[src/rtl/branch_resolve_ctrl.sv]
// ID-stage branch sequencer: holds a branch until its sources are forwardable, then resolves and redirects.
// Latency: resolve/redirect are combinational in the first hazard-free cycle; stats and flags update at the next edge.
// Backpressure: stall follows the live hazard (Mealy) and holds PC/IF/ID; an external flush (br_valid=0) abandons the branch.
module branch_resolve_ctrl #(
    parameter int CNT_W     = 16,
    parameter int MAX_STALL = 8
) (
    input  logic             clk,
    input  logic             reset,
    input  logic             br_valid,
    input  logic [2:0]       br_bcp,
    input  logic [4:0]       br_rs,
    input  logic [4:0]       br_rt,
    input  logic             br_uses_rt,
    input  logic [31:0]      br_target,
    input  logic             ex_wr,
    input  logic [4:0]       ex_wa,
    input  logic             mem_wr,
    input  logic [4:0]       mem_wa,
    input  logic             mem_ready,
    input  logic             cmp_zero,
    output logic [2:0]       cmp_bcp,
    output logic             stall,
    output logic             redirect,
    output logic [31:0]      redirect_pc,
    output logic             bad_bcp,
    output logic             hang_err,
    output logic [CNT_W-1:0] br_cnt,
    output logic [CNT_W-1:0] taken_cnt
);

    typedef enum logic {
        IDLE  = 1'b0,
        STALL = 1'b1
    } state_t;

    localparam logic [CNT_W-1:0] CNT_ONE  = CNT_W'(1);
    localparam logic [CNT_W-1:0] CNT_MAX  = '1;
    localparam logic [CNT_W-1:0] STALL_LIM = CNT_W'(MAX_STALL);

    state_t             state_q, state_d;
    logic [CNT_W-1:0]   stall_cnt_q, stall_cnt_d;
    logic [CNT_W-1:0]   br_cnt_q, br_cnt_d;
    logic [CNT_W-1:0]   taken_cnt_q, taken_cnt_d;
    logic               bad_bcp_q, bad_bcp_d;
    logic               hang_err_q, hang_err_d;

    logic               ex_hit;
    logic               mem_hit;
    logic               hz;
    logic               resolve;
    logic               bcp_legal;

    // Source-register hazard: EX never forwards to ID, MEM only when its result is ready.
    always_comb begin
        ex_hit  = (ex_wa != 5'd0) &&
                  ((ex_wa == br_rs) || (br_uses_rt && (ex_wa == br_rt)));
        mem_hit = (mem_wa != 5'd0) &&
                  ((mem_wa == br_rs) || (br_uses_rt && (mem_wa == br_rt)));
        hz      = br_valid && ((ex_wr && ex_hit) || (mem_wr && !mem_ready && mem_hit));
    end

    // Next-state, stall watchdog, statistics and comparator/PC outputs.
    always_comb begin
        state_d     = IDLE;
        stall_cnt_d = '0;
        br_cnt_d    = br_cnt_q;
        taken_cnt_d = taken_cnt_q;
        bad_bcp_d   = bad_bcp_q;
        hang_err_d  = hang_err_q;

        bcp_legal   = (br_bcp[2:1] != 2'b11);
        resolve     = br_valid && !hz;

        stall       = hz;
        cmp_bcp     = br_valid ? br_bcp : 3'b000;
        redirect_pc = br_valid ? br_target : 32'd0;
        redirect    = resolve && cmp_zero && bcp_legal;

        case (state_q)
            IDLE: begin
                if (hz) begin
                    state_d     = STALL;
                    stall_cnt_d = CNT_ONE;
                end
            end
            STALL: begin
                if (hz) begin
                    state_d     = STALL;
                    stall_cnt_d = (stall_cnt_q >= STALL_LIM) ? STALL_LIM
                                                             : stall_cnt_q + CNT_ONE;
                end
            end
            default: begin
                state_d = IDLE;
            end
        endcase

        // Watchdog fires on the edge that closes the MAX_STALL-th consecutive stall cycle.
        if (hz && (stall_cnt_d == STALL_LIM)) begin
            hang_err_d = 1'b1;
        end

        if (br_valid && !bcp_legal) begin
            bad_bcp_d = 1'b1;
        end

        if (resolve && (br_cnt_q != CNT_MAX)) begin
            br_cnt_d = br_cnt_q + CNT_ONE;
        end
        if (redirect && (taken_cnt_q != CNT_MAX)) begin
            taken_cnt_d = taken_cnt_q + CNT_ONE;
        end
    end

    // State and statistics registers with synchronous reset.
    always_ff @(posedge clk) begin
        if (reset) begin
            state_q     <= IDLE;
            stall_cnt_q <= '0;
            br_cnt_q    <= '0;
            taken_cnt_q <= '0;
            bad_bcp_q   <= 1'b0;
            hang_err_q  <= 1'b0;
        end else begin
            state_q     <= state_d;
            stall_cnt_q <= stall_cnt_d;
            br_cnt_q    <= br_cnt_d;
            taken_cnt_q <= taken_cnt_d;
            bad_bcp_q   <= bad_bcp_d;
            hang_err_q  <= hang_err_d;
        end
    end

    assign bad_bcp   = bad_bcp_q;
    assign hang_err  = hang_err_q;
    assign br_cnt    = br_cnt_q;
    assign taken_cnt = taken_cnt_q;

endmodule
[config.mk]
export PLATFORM = ihp-sg13g2
export DESIGN_NAME = branch_resolve_ctrl
export DESIGN_NICKNAME = d
export VERILOG_FILES = /design/src/rtl/branch_resolve_ctrl.sv
export SDC_FILE = /design/constraint.sdc
export NUM_CORES = 1
export LEC_CHECK = 0
export BUFFER_PORTS_ARGS = -buffer_cell sg13g2_buf_1
export CAP_MARGIN = 20
export CORE_AREA = 22 22 115 141
export DETAILED_ROUTE_END_ITERATION = 16
export DIE_AREA = 0 0 137 163
export PLACE_DENSITY = 0.8
export SKIP_CTS_REPAIR_TIMING = 1
export SYNTH_ARGS = -nofsm -noshare
export SYNTH_HDL_FRONTEND = slang
export SYNTH_SLANG_ARGS = --single-unit
[constraint.sdc]
create_clock -name clk -period 1.4 [get_ports clk]
set_input_delay 0.14 -clock clk [delete_from_list [all_inputs] [get_ports clk]]
set_output_delay 0.14 -clock clk [all_outputs]
set_load 0.02 [all_outputs]
# After elaboration in Yosys (flattened, before gate mapping)
# Index checks and enable logic that the tools add are counted.
# totals
ff_bits	51
inputBits	63
output_inout_bits	71
# op_classes
add_sub_neg	3
n_lt_le_gt_ge	1
eq_ne	8
muxes	7
bitwise	1
reduce_logical	23
# ops
cell	n
adder 16 x 1 -> 16 bit, second input constant	3
2-to-1 mux 16 bit	2
2-to-1 mux 32 bit	1
!= test 16 bit, second input constant	2
case mux 16 bit (2 select lines)	1
== test 5 bit	4
== test 16 x 4 -> 1 bit, second input constant	1
greater-or-equal comparator 16 x 4 -> 1 bit, second input constant	1
logical AND 1 bit	15
nonzero test 5 bit	2
logical NOT 1 bit	3
logical OR 1 bit	3
2-to-1 mux 3 bit	1
2-to-1 mux 1 bit	2
!= test 2 bit, second input constant	1
inverter 1 bit	1

# Logic depth before layout (Yosys ltp)
# Gate-level depths: netlist of run 1.
# logic_depth
ltp_word	12
mapped_depth	9

# Worst setup path after synthesis of run 1
# No wires, ideal clock.
# synth_path
path_type	input-to-reg
from	input port br_rt[3]
to	register hang_err_q (netlist: hang_err)
setup_time_ns	0.118
arrival_ns	1.185
slack_ns	0.097
cell_stages	8
n_path_buf	1
cell_sequence	xor2_1 > nor4_1 > nand3_1 > a221oi_1 > buf_4 > nor2_2 > nor2b_1 > a21o_1
# synth_via
elab_chain_cells	11
# synth_rtl
item	line_no	source
from (decl)	13	input logic [4:0] br_rt,
== test 5 bit, on equally long branches	57, 59	
logical AND 1 bit, on equally long branches	57, 59	
logical OR 1 bit, on equally long branches	57, 59	
logical AND 1 bit, on equally long branches	56, 58	
logical AND 1 bit	60	hz = br_valid && ((ex_wr && ex_hit) || (mem_wr && !mem_ready && mem_hit));
logical OR 1 bit *	60	
logical AND 1 bit *	60	
via stall	23	output logic stall,
2-to-1 mux 16 bit or 2-to-1 mux 1 bit (tied branches)	88, 82	
case mux 16 bit (2 select lines)	80	case (state_q)
== test 16 x 4 -> 1 bit	100	if (hz && (stall_cnt_d == STALL_LIM)) begin
logical AND 1 bit *	100	
to (signal assigned)	131	hang_err_q <= hang_err_d;
to (decl)	46	logic hang_err_q, hang_err_d;
# Mark *: on every way through the listed nets, which the timed path passes. The rest lies on a longest branch.
# A chain may end at the register's enable or synchronous reset.

# Worst setup path after layout of run 1
# layout_path
from	input port br_rt[3]
to	output port redirect
# layout_via
elab_chain_cells	11
# layout_rtl
item	line_no	source
== test 5 bit, on equally long branches	57, 59	
logical AND 1 bit, on equally long branches	57, 59	
logical OR 1 bit, on equally long branches	57, 59	
logical AND 1 bit, on equally long branches	56, 58	
logical AND 1 bit	60	
logical OR 1 bit *	60	
logical AND 1 bit *	60	
logical NOT 1 bit *	73	resolve = br_valid && !hz;
logical AND 1 bit *	73	
logical AND 1 bit * (2 in series)	78	redirect = resolve && cmp_zero && bcp_legal;
to (decl)	24	output logic redirect,
# Every way passes the cells marked *; elsewhere a longest branch is shown, timed or not.

==> metrics.txt, run 1 <==
initial drt markers 94; ratio of cells with drive above 1 in the final layout 6.41%; Post-route DRC 0; Synth top cells by count and2_1 (43), dfrbpq_1 (39), nor2_1 (29); clock network fraction of design power 21.2%; pin count of the biggest net entering global routing 9; Worst Skew 0.00625 ns; DRT Pass-1 Iters 4; cell row count 31; CTS tree built; via count 2,685; Final ANT Viol Nets 0; CP endpoint kind output port; Comb power frac 12.3%; Die ar. 22,300 sq um; Placed Cells 496; Mapped Area 4650 sq um; final cell count without fillers 515; leading area contributor after synthesis dfrbpq_1; maximum vdd ir drop 0.00551 V; Clock transition at path regs 0.04 ns; Final period util 95.3%; Avg Cell Area, Syn 15.6 sq um; nets 579; post-synth top area share 41.1%; Initial Utilization 42.8%; max_cap viols 0; CTS max path bufs 2; drt total wl 11,800 um; register area share after synthesis 41.1%; Distinct cells, synth 33; diodes inserted 0; Startpoint Class input port; first-pass GRT wire length 17,700 um; max-fanout violation count 0; Metal4 usage 0%; GPL Wtd Cong 0.621; Synth Register Bits 39; Synth area leaders dfrbpq_1 (41%), and2_1 (8.4%), mux2_1 (7.0%); design area 6310 sq um; P_int 1870 uW; drt wl/cell 23.0 um; final setup violating endpoints 0; Die Y 163 um; dpl hpwl 10,200 um; Top Ports 134; final hold viol count 0; Tmin final 1.33 ns; Core Region 10,900 sq um; crit path kind input port to output port; Pleak 0.302 uW; TritonCTS buffer count 9; fin. max-slew vios 0; count leader, synth and2_1; Port Buf Inserts 133; GRT Max-Usage Layer Metal2; Post-Route Utilization 58.1%; crit path DAT 1.19 ns; die width 137 um; Psw 422 uW; Metal2 GRT Util 21.3%; Worst Max-Slew Pin Slew 0.255 ns; cells after synthesis 298; Slew headroom 89.8%; clock root cell buf_4; Clock Latency Late Sink 0.23 ns; initial antenna violation count 0; Hold Path Class input port to register; placed cell areas 6080 sq um; Synth Warn # 1; power density over cell area 364 nW/um^2; worst path required time 1.26 ns; status completed; Layout area overhead 35.7%; FMAX 749 MHz; Total GRT Usage 7.21%; Reg power frac 66.4%; Tap Cells 0; Sw Share 18.4%; CTS Sinks 39; vias in the first global route 2,632; Metal3 usage 9.29%; Final Hold Slack 0.103 ns; total grt overflow 0; Max Fanout on Critical Path 8; Post-synth top flop dfrbpq_1; routed vias/inst 5.21; H-tree levels 3
## final timing paths
kind / slack, ns / depth (start not counted) / to / startpoint
hold / removal: 0.10 / 2 / br_cnt[0]$_SDFFE_PP0P_ / reset
setup / recovery: 0.07 / 9 / redirect / br_rt[3]
hold reg to reg: 0.29 / 2 / bad_bcp$_SDFFE_PP0P_ / bad_bcp$_SDFFE_PP0P_
setup reg to reg: 0.10 / 7 / br_cnt[14]$_SDFFE_PP0P_ / br_cnt[5]$_SDFFE_PP0P_
## logic make-up (layout without fill, tap and decap cells)
| group | after synthesis | in the layout | share of synthesized area, % |
|---|---|---|---|
| buf+inv | 23 | 202 | 4.06 |
| xor+xnor | 26 | 26 | 8.12 |
| mux | 18 | 18 | 7.02 |
| other cells | 1 | 39 | 0.156 |
| flops | 39 | 39 | 41.1 |
| simple gates | 170 | 170 | 34.7 |
| compound gates | 21 | 21 | 4.88 |
## flip-flops by register name, summed over array words and instances (netlist names)
signal       cells
stall_cnt_q      4
taken_cnt       16
hang_err         1
bad_bcp          1
br_cnt          16
state_q          1
## critical path, stage by stage
cell and delay [ns]:
buf_1 0.07, xor2_1 0.11, nor4_1 0.16, nand3_1 0.10, a221oi_1 0.18, buf_4 0.14
nor2_2 0.07, and2_1 0.09, buf_1 0.12
## cells in the final DEF, fill, tap and decap left out, types with 11 or more instances in the layout
cell	count
nor2b_1	19
tiehi	39
and2_1	42
dfrbpq_1	35
nand3_1	17
nand2_1	13
xnor2_1	11
inv_1	11
mux2_1	18
xor2_1	15
nor2_1	29
buf_4	13
buf_1	173
## layer usage
layer,wire length (um),part of all wire [%],vias to the layer above
Metal1,-,-,1452
Metal3,4350,37,57
Metal2,7160,61,1176
Metal4,321,2.7,0
Metal5,0,0,-
## power by group through the flow
stage               Sequential [uW]  Combinational, uW  Clock [uW]
floorplan                      1550                151           0
global placement               1540                270           0
detailed placement             1540                280           0
CTS                            1520                281         503
global route                   1530                310         542
finish                         1530                283         488
## stage by stage
step / setup slack, ns / TNS [ns] / total power, uW
2_1_floorplan: 0.0969 / 0 / 1700
3_3_place_gp: -0.0187 / -0.0839 / 1810
3_5_place_dp: -0.0153 / -0.0726 / 1820
4_1_cts: 0.0164 / 0 / 2310
5_1_grt: -0.000719 / -0.000719 / 2380
6_report: 0.0656 / 0 / 2300
## cell type report
cell class                      instances  area, sq um
Clock buffer                            9          131
Clock inverter                          1         5.44
Fill cell                             645         4550
Inverter                               10         54.4
Multi-Input combinational cell        235         2560
Sequential cell                        39         1920
Tie cell                               39          283
Timing Repair Buffer                  182         1360
(Power assumes the default switching activity.)
==> inputs of run 2 (changes only) <==
--- a/config.mk
+++ b/config.mk
@@ -10,8 +10,7 @@
 export CORE_AREA = 22 22 115 141
 export DETAILED_ROUTE_END_ITERATION = 16
 export DIE_AREA = 0 0 137 163
-export PLACE_DENSITY = 0.8
-export SKIP_CTS_REPAIR_TIMING = 1
+export PLACE_DENSITY_LB_ADDON = 0.2
 export SYNTH_ARGS = -nofsm -noshare
 export SYNTH_HDL_FRONTEND = slang
 export SYNTH_SLANG_ARGS = --single-unit
==> run 2 against run 1 <==
Net effect:
- clock skew decreased by 0.0015 ns
- sequential share of layout area decreased by 0.89 points
- global-route usage increased by 0.12 points
- sequential power about the same
- critical path type is now input port to register
- critical endpoint is now br_cnt[10]$_SDFFE_PP0P_
==> metrics.txt, run 2 (same netlist as run 1, synthesis figures left out) <==
FMAX 757 MHz (+0.97%); PnR Total Power 2320 uW (+0.90%); Final period util 94.4% (-0.91 points); via count 2,637 (-1.8%); Slew headroom 88.8% (-1.0 points); Worst Max-Slew Pin Slew 0.280 ns (+0.0257 ns); initial antenna violation count 0 (unchanged); CP delay by family, top buffers and inverters; routed vias/inst 4.99 (-4.2%); final hold viol count 0 (unchanged); H-tree levels 3 (unchanged); Hold Path Class input port to register; Worst R2R Start taken_cnt[3]$_SDFFE_PP0P_; WP buf/inv 5 (+2); CTS tree built; R2R setup slack 0.10 ns (about the same); r2r endpoint taken_cnt[11]$_SDFFE_PP0P_; Tap Cells 0 (unchanged); Initial Utilization 42.8% (unchanged); final cell count without fillers 528 (+2.5%); crit path from mem_wa[2]; maximum vdd ir drop 0.00379 V (-31%); CTS max path bufs 2 (unchanged); Die Y 163 um (unchanged); Startpoint Class input port; Metal3 routed WL 5250 um (+21%); drt total wl 11,800 um (-0.14%); first-pass GRT wire length 18,100 um (+2.4%); initial drt markers 128 (+36%); total grt overflow 0 (unchanged); drt wl/cell 22.4 um (-2.6%); design area 6490 sq um (+2.8%); Hold Path Depth 3 (+1); max_cap viols 0 (unchanged); crit path kind input port to register; TritonCTS buffer count 9 (unchanged); Post-route DRC 0 (unchanged); CTS Sinks 39 (unchanged); R2R cell count 6 (-1); cell row count 31 (unchanged); max-fanout violation count 0 (unchanged); Port Buf Inserts 133 (unchanged); DRT Pass-1 Iters 4 (unchanged); Total GRT Usage 7.34% (+0.12 points); WL Metal2 6400 um (-11%); placed cell areas 6180 sq um (+1.6%); Crit path depth 12 (+3); power density over cell area 357 nW/um^2 (-1.9%); Worst Setup EP br_cnt[10]$_SDFFE_PP0P_; nets 592 (+2.2%); Layout area overhead 39.5%; Clock transition at path regs 0.04 ns (about the same); Clock Latency Late Sink 0.23 ns (about the same); fin. max-slew vios 0 (unchanged); Top Ports 134 (unchanged); status completed; dpl hpwl 10,100 um (-1.1%); Max Fanout on Critical Path 5 (-3); Pleak 0.299 uW (-1.2%); Critical Path Slowest Stage Cell nor3_2; CP endpoint kind register; Tmin final 1.32 ns (-0.0128 ns); Metal4 Wirelength 166 um (-48%); CP cell instances buf_1 -> buf_1 -> xor2_1 -> nor3_2 -> nand3_1 -> a221oi_1 -> buf_4 -> buf_2 -> nor3_2 -> buf_4 -> nand4_1 -> mux2_1; clock root cell buf_4; die width 137 um (unchanged); most common cell after layout, fill and taps aside buf_1; Core Region 10,900 sq um (unchanged); Final ANT Viol Nets 0 (unchanged); Die ar. 22,300 sq um (unchanged); GPL Wtd Cong 0.626 (+0.71%); most frequent cells in the layout buf_1 (182), and2_1 (41), tiehi (39), dfrbpq_1 (37), nor2_1 (29); Placed Cells 510 (+2.8%); crit path DAT 1.43 ns (+0.24 ns); ratio of cells with drive above 1 in the final layout 7.20% (+0.79 points); final setup violating endpoints 0 (unchanged); Hold Buf Count CTS 0; worst path required time 1.51 ns (+0.25 ns); Crit path largest cell delay 0.16 ns (-0.02 ns); Worst Skew 0.00479 ns (-0.00146 ns); vias in the first global route 2,680 (+1.8%); pin count of the biggest net entering global routing 9 (unchanged); diodes inserted 0 (unchanged)
run 2: cell types whose count changed in the layout (fill, tap and decap cells not counted), sizes merged:
cell  before  now
buf      191  204
run 2: final cells by class:
cell class / instances / area (sq um)
tie: 39 / 283
clock buffer: 9 / 131
sequential: 39 / 1910
multi-input combinational: 235 / 2570
clock inverter: 1 / 5.44
inverter: 10 / 54.4
timing repair buffer: 195 / 1530
fill: 625 / 4370
run 2: how the worst min path moves through the flow:
stage	endpoint	slack [ns]	start
2_1_floorplan	bad_bcp$_SDFFE_PP0P_	0.26	br_bcp[2]
3_3_place_gp	bad_bcp$_SDFFE_PP0P_	0.27	bad_bcp$_SDFFE_PP0P_
3_5_place_dp	bad_bcp$_SDFFE_PP0P_	0.30	bad_bcp$_SDFFE_PP0P_
4_1_cts	bad_bcp$_SDFFE_PP0P_	0.13	br_bcp[2]
5_1_grt	bad_bcp$_SDFFE_PP0P_	0.14	br_bcp[2]
6_report	bad_bcp$_SDFFE_PP0P_	0.13	br_bcp[2]
run 2: worst min-delay path: stages:
cell	delay [ns]
buf_1	0.07
a21oi_1	0.08
nor2_1	0.03
run 2: per-layer routing:
layer	up-vias	part of all wire, %	track usage (%)
Metal2	1115	54	19.1
Metal3	40	44	11.4
Metal1	1482	-	-
Metal5	-	0	0
Metal4	0	1.4	0
run 2: stage by stage:
| step | setup WS [ns] | hold WS (ns) | TNS (ns) | utilization (%) |
|---|---|---|---|---|
| floorplan | 0.0969 | 0.260 | 0 | - |
| detailed placement | -0.127 | 0.295 | -2.77 | 56.9 |
| CTS | 0.00218 | 0.128 | 0 | 58.4 |
| global placement | -0.0503 | 0.274 | -0.615 | 56.9 |
| global route | -0.0191 | 0.137 | -0.0423 | 59.8 |
| finish | 0.0784 | 0.134 | 0 | 59.8 |
run 2: timing repair:
| action | CTS | global route |
|---|---|---|
| cloned | 0 | 0 |
| gates resized for setup | 2 | 18 |
| endpoints found under the setup margin | 2 | 22 |
| pin swaps | 1 | 13 |
| setup buffers | 1 | 7 |
run 2: power breakdown:
| group | internal (uW) | switching, uW | total, uW |
|---|---|---|---|
| Combinational | 134 | 172 | 306 |
| Clock | 237 | 252 | 489 |
| Sequential | 1520 | 3.37 | 1520 |
| Total | 1890 | 427 | 2320 |
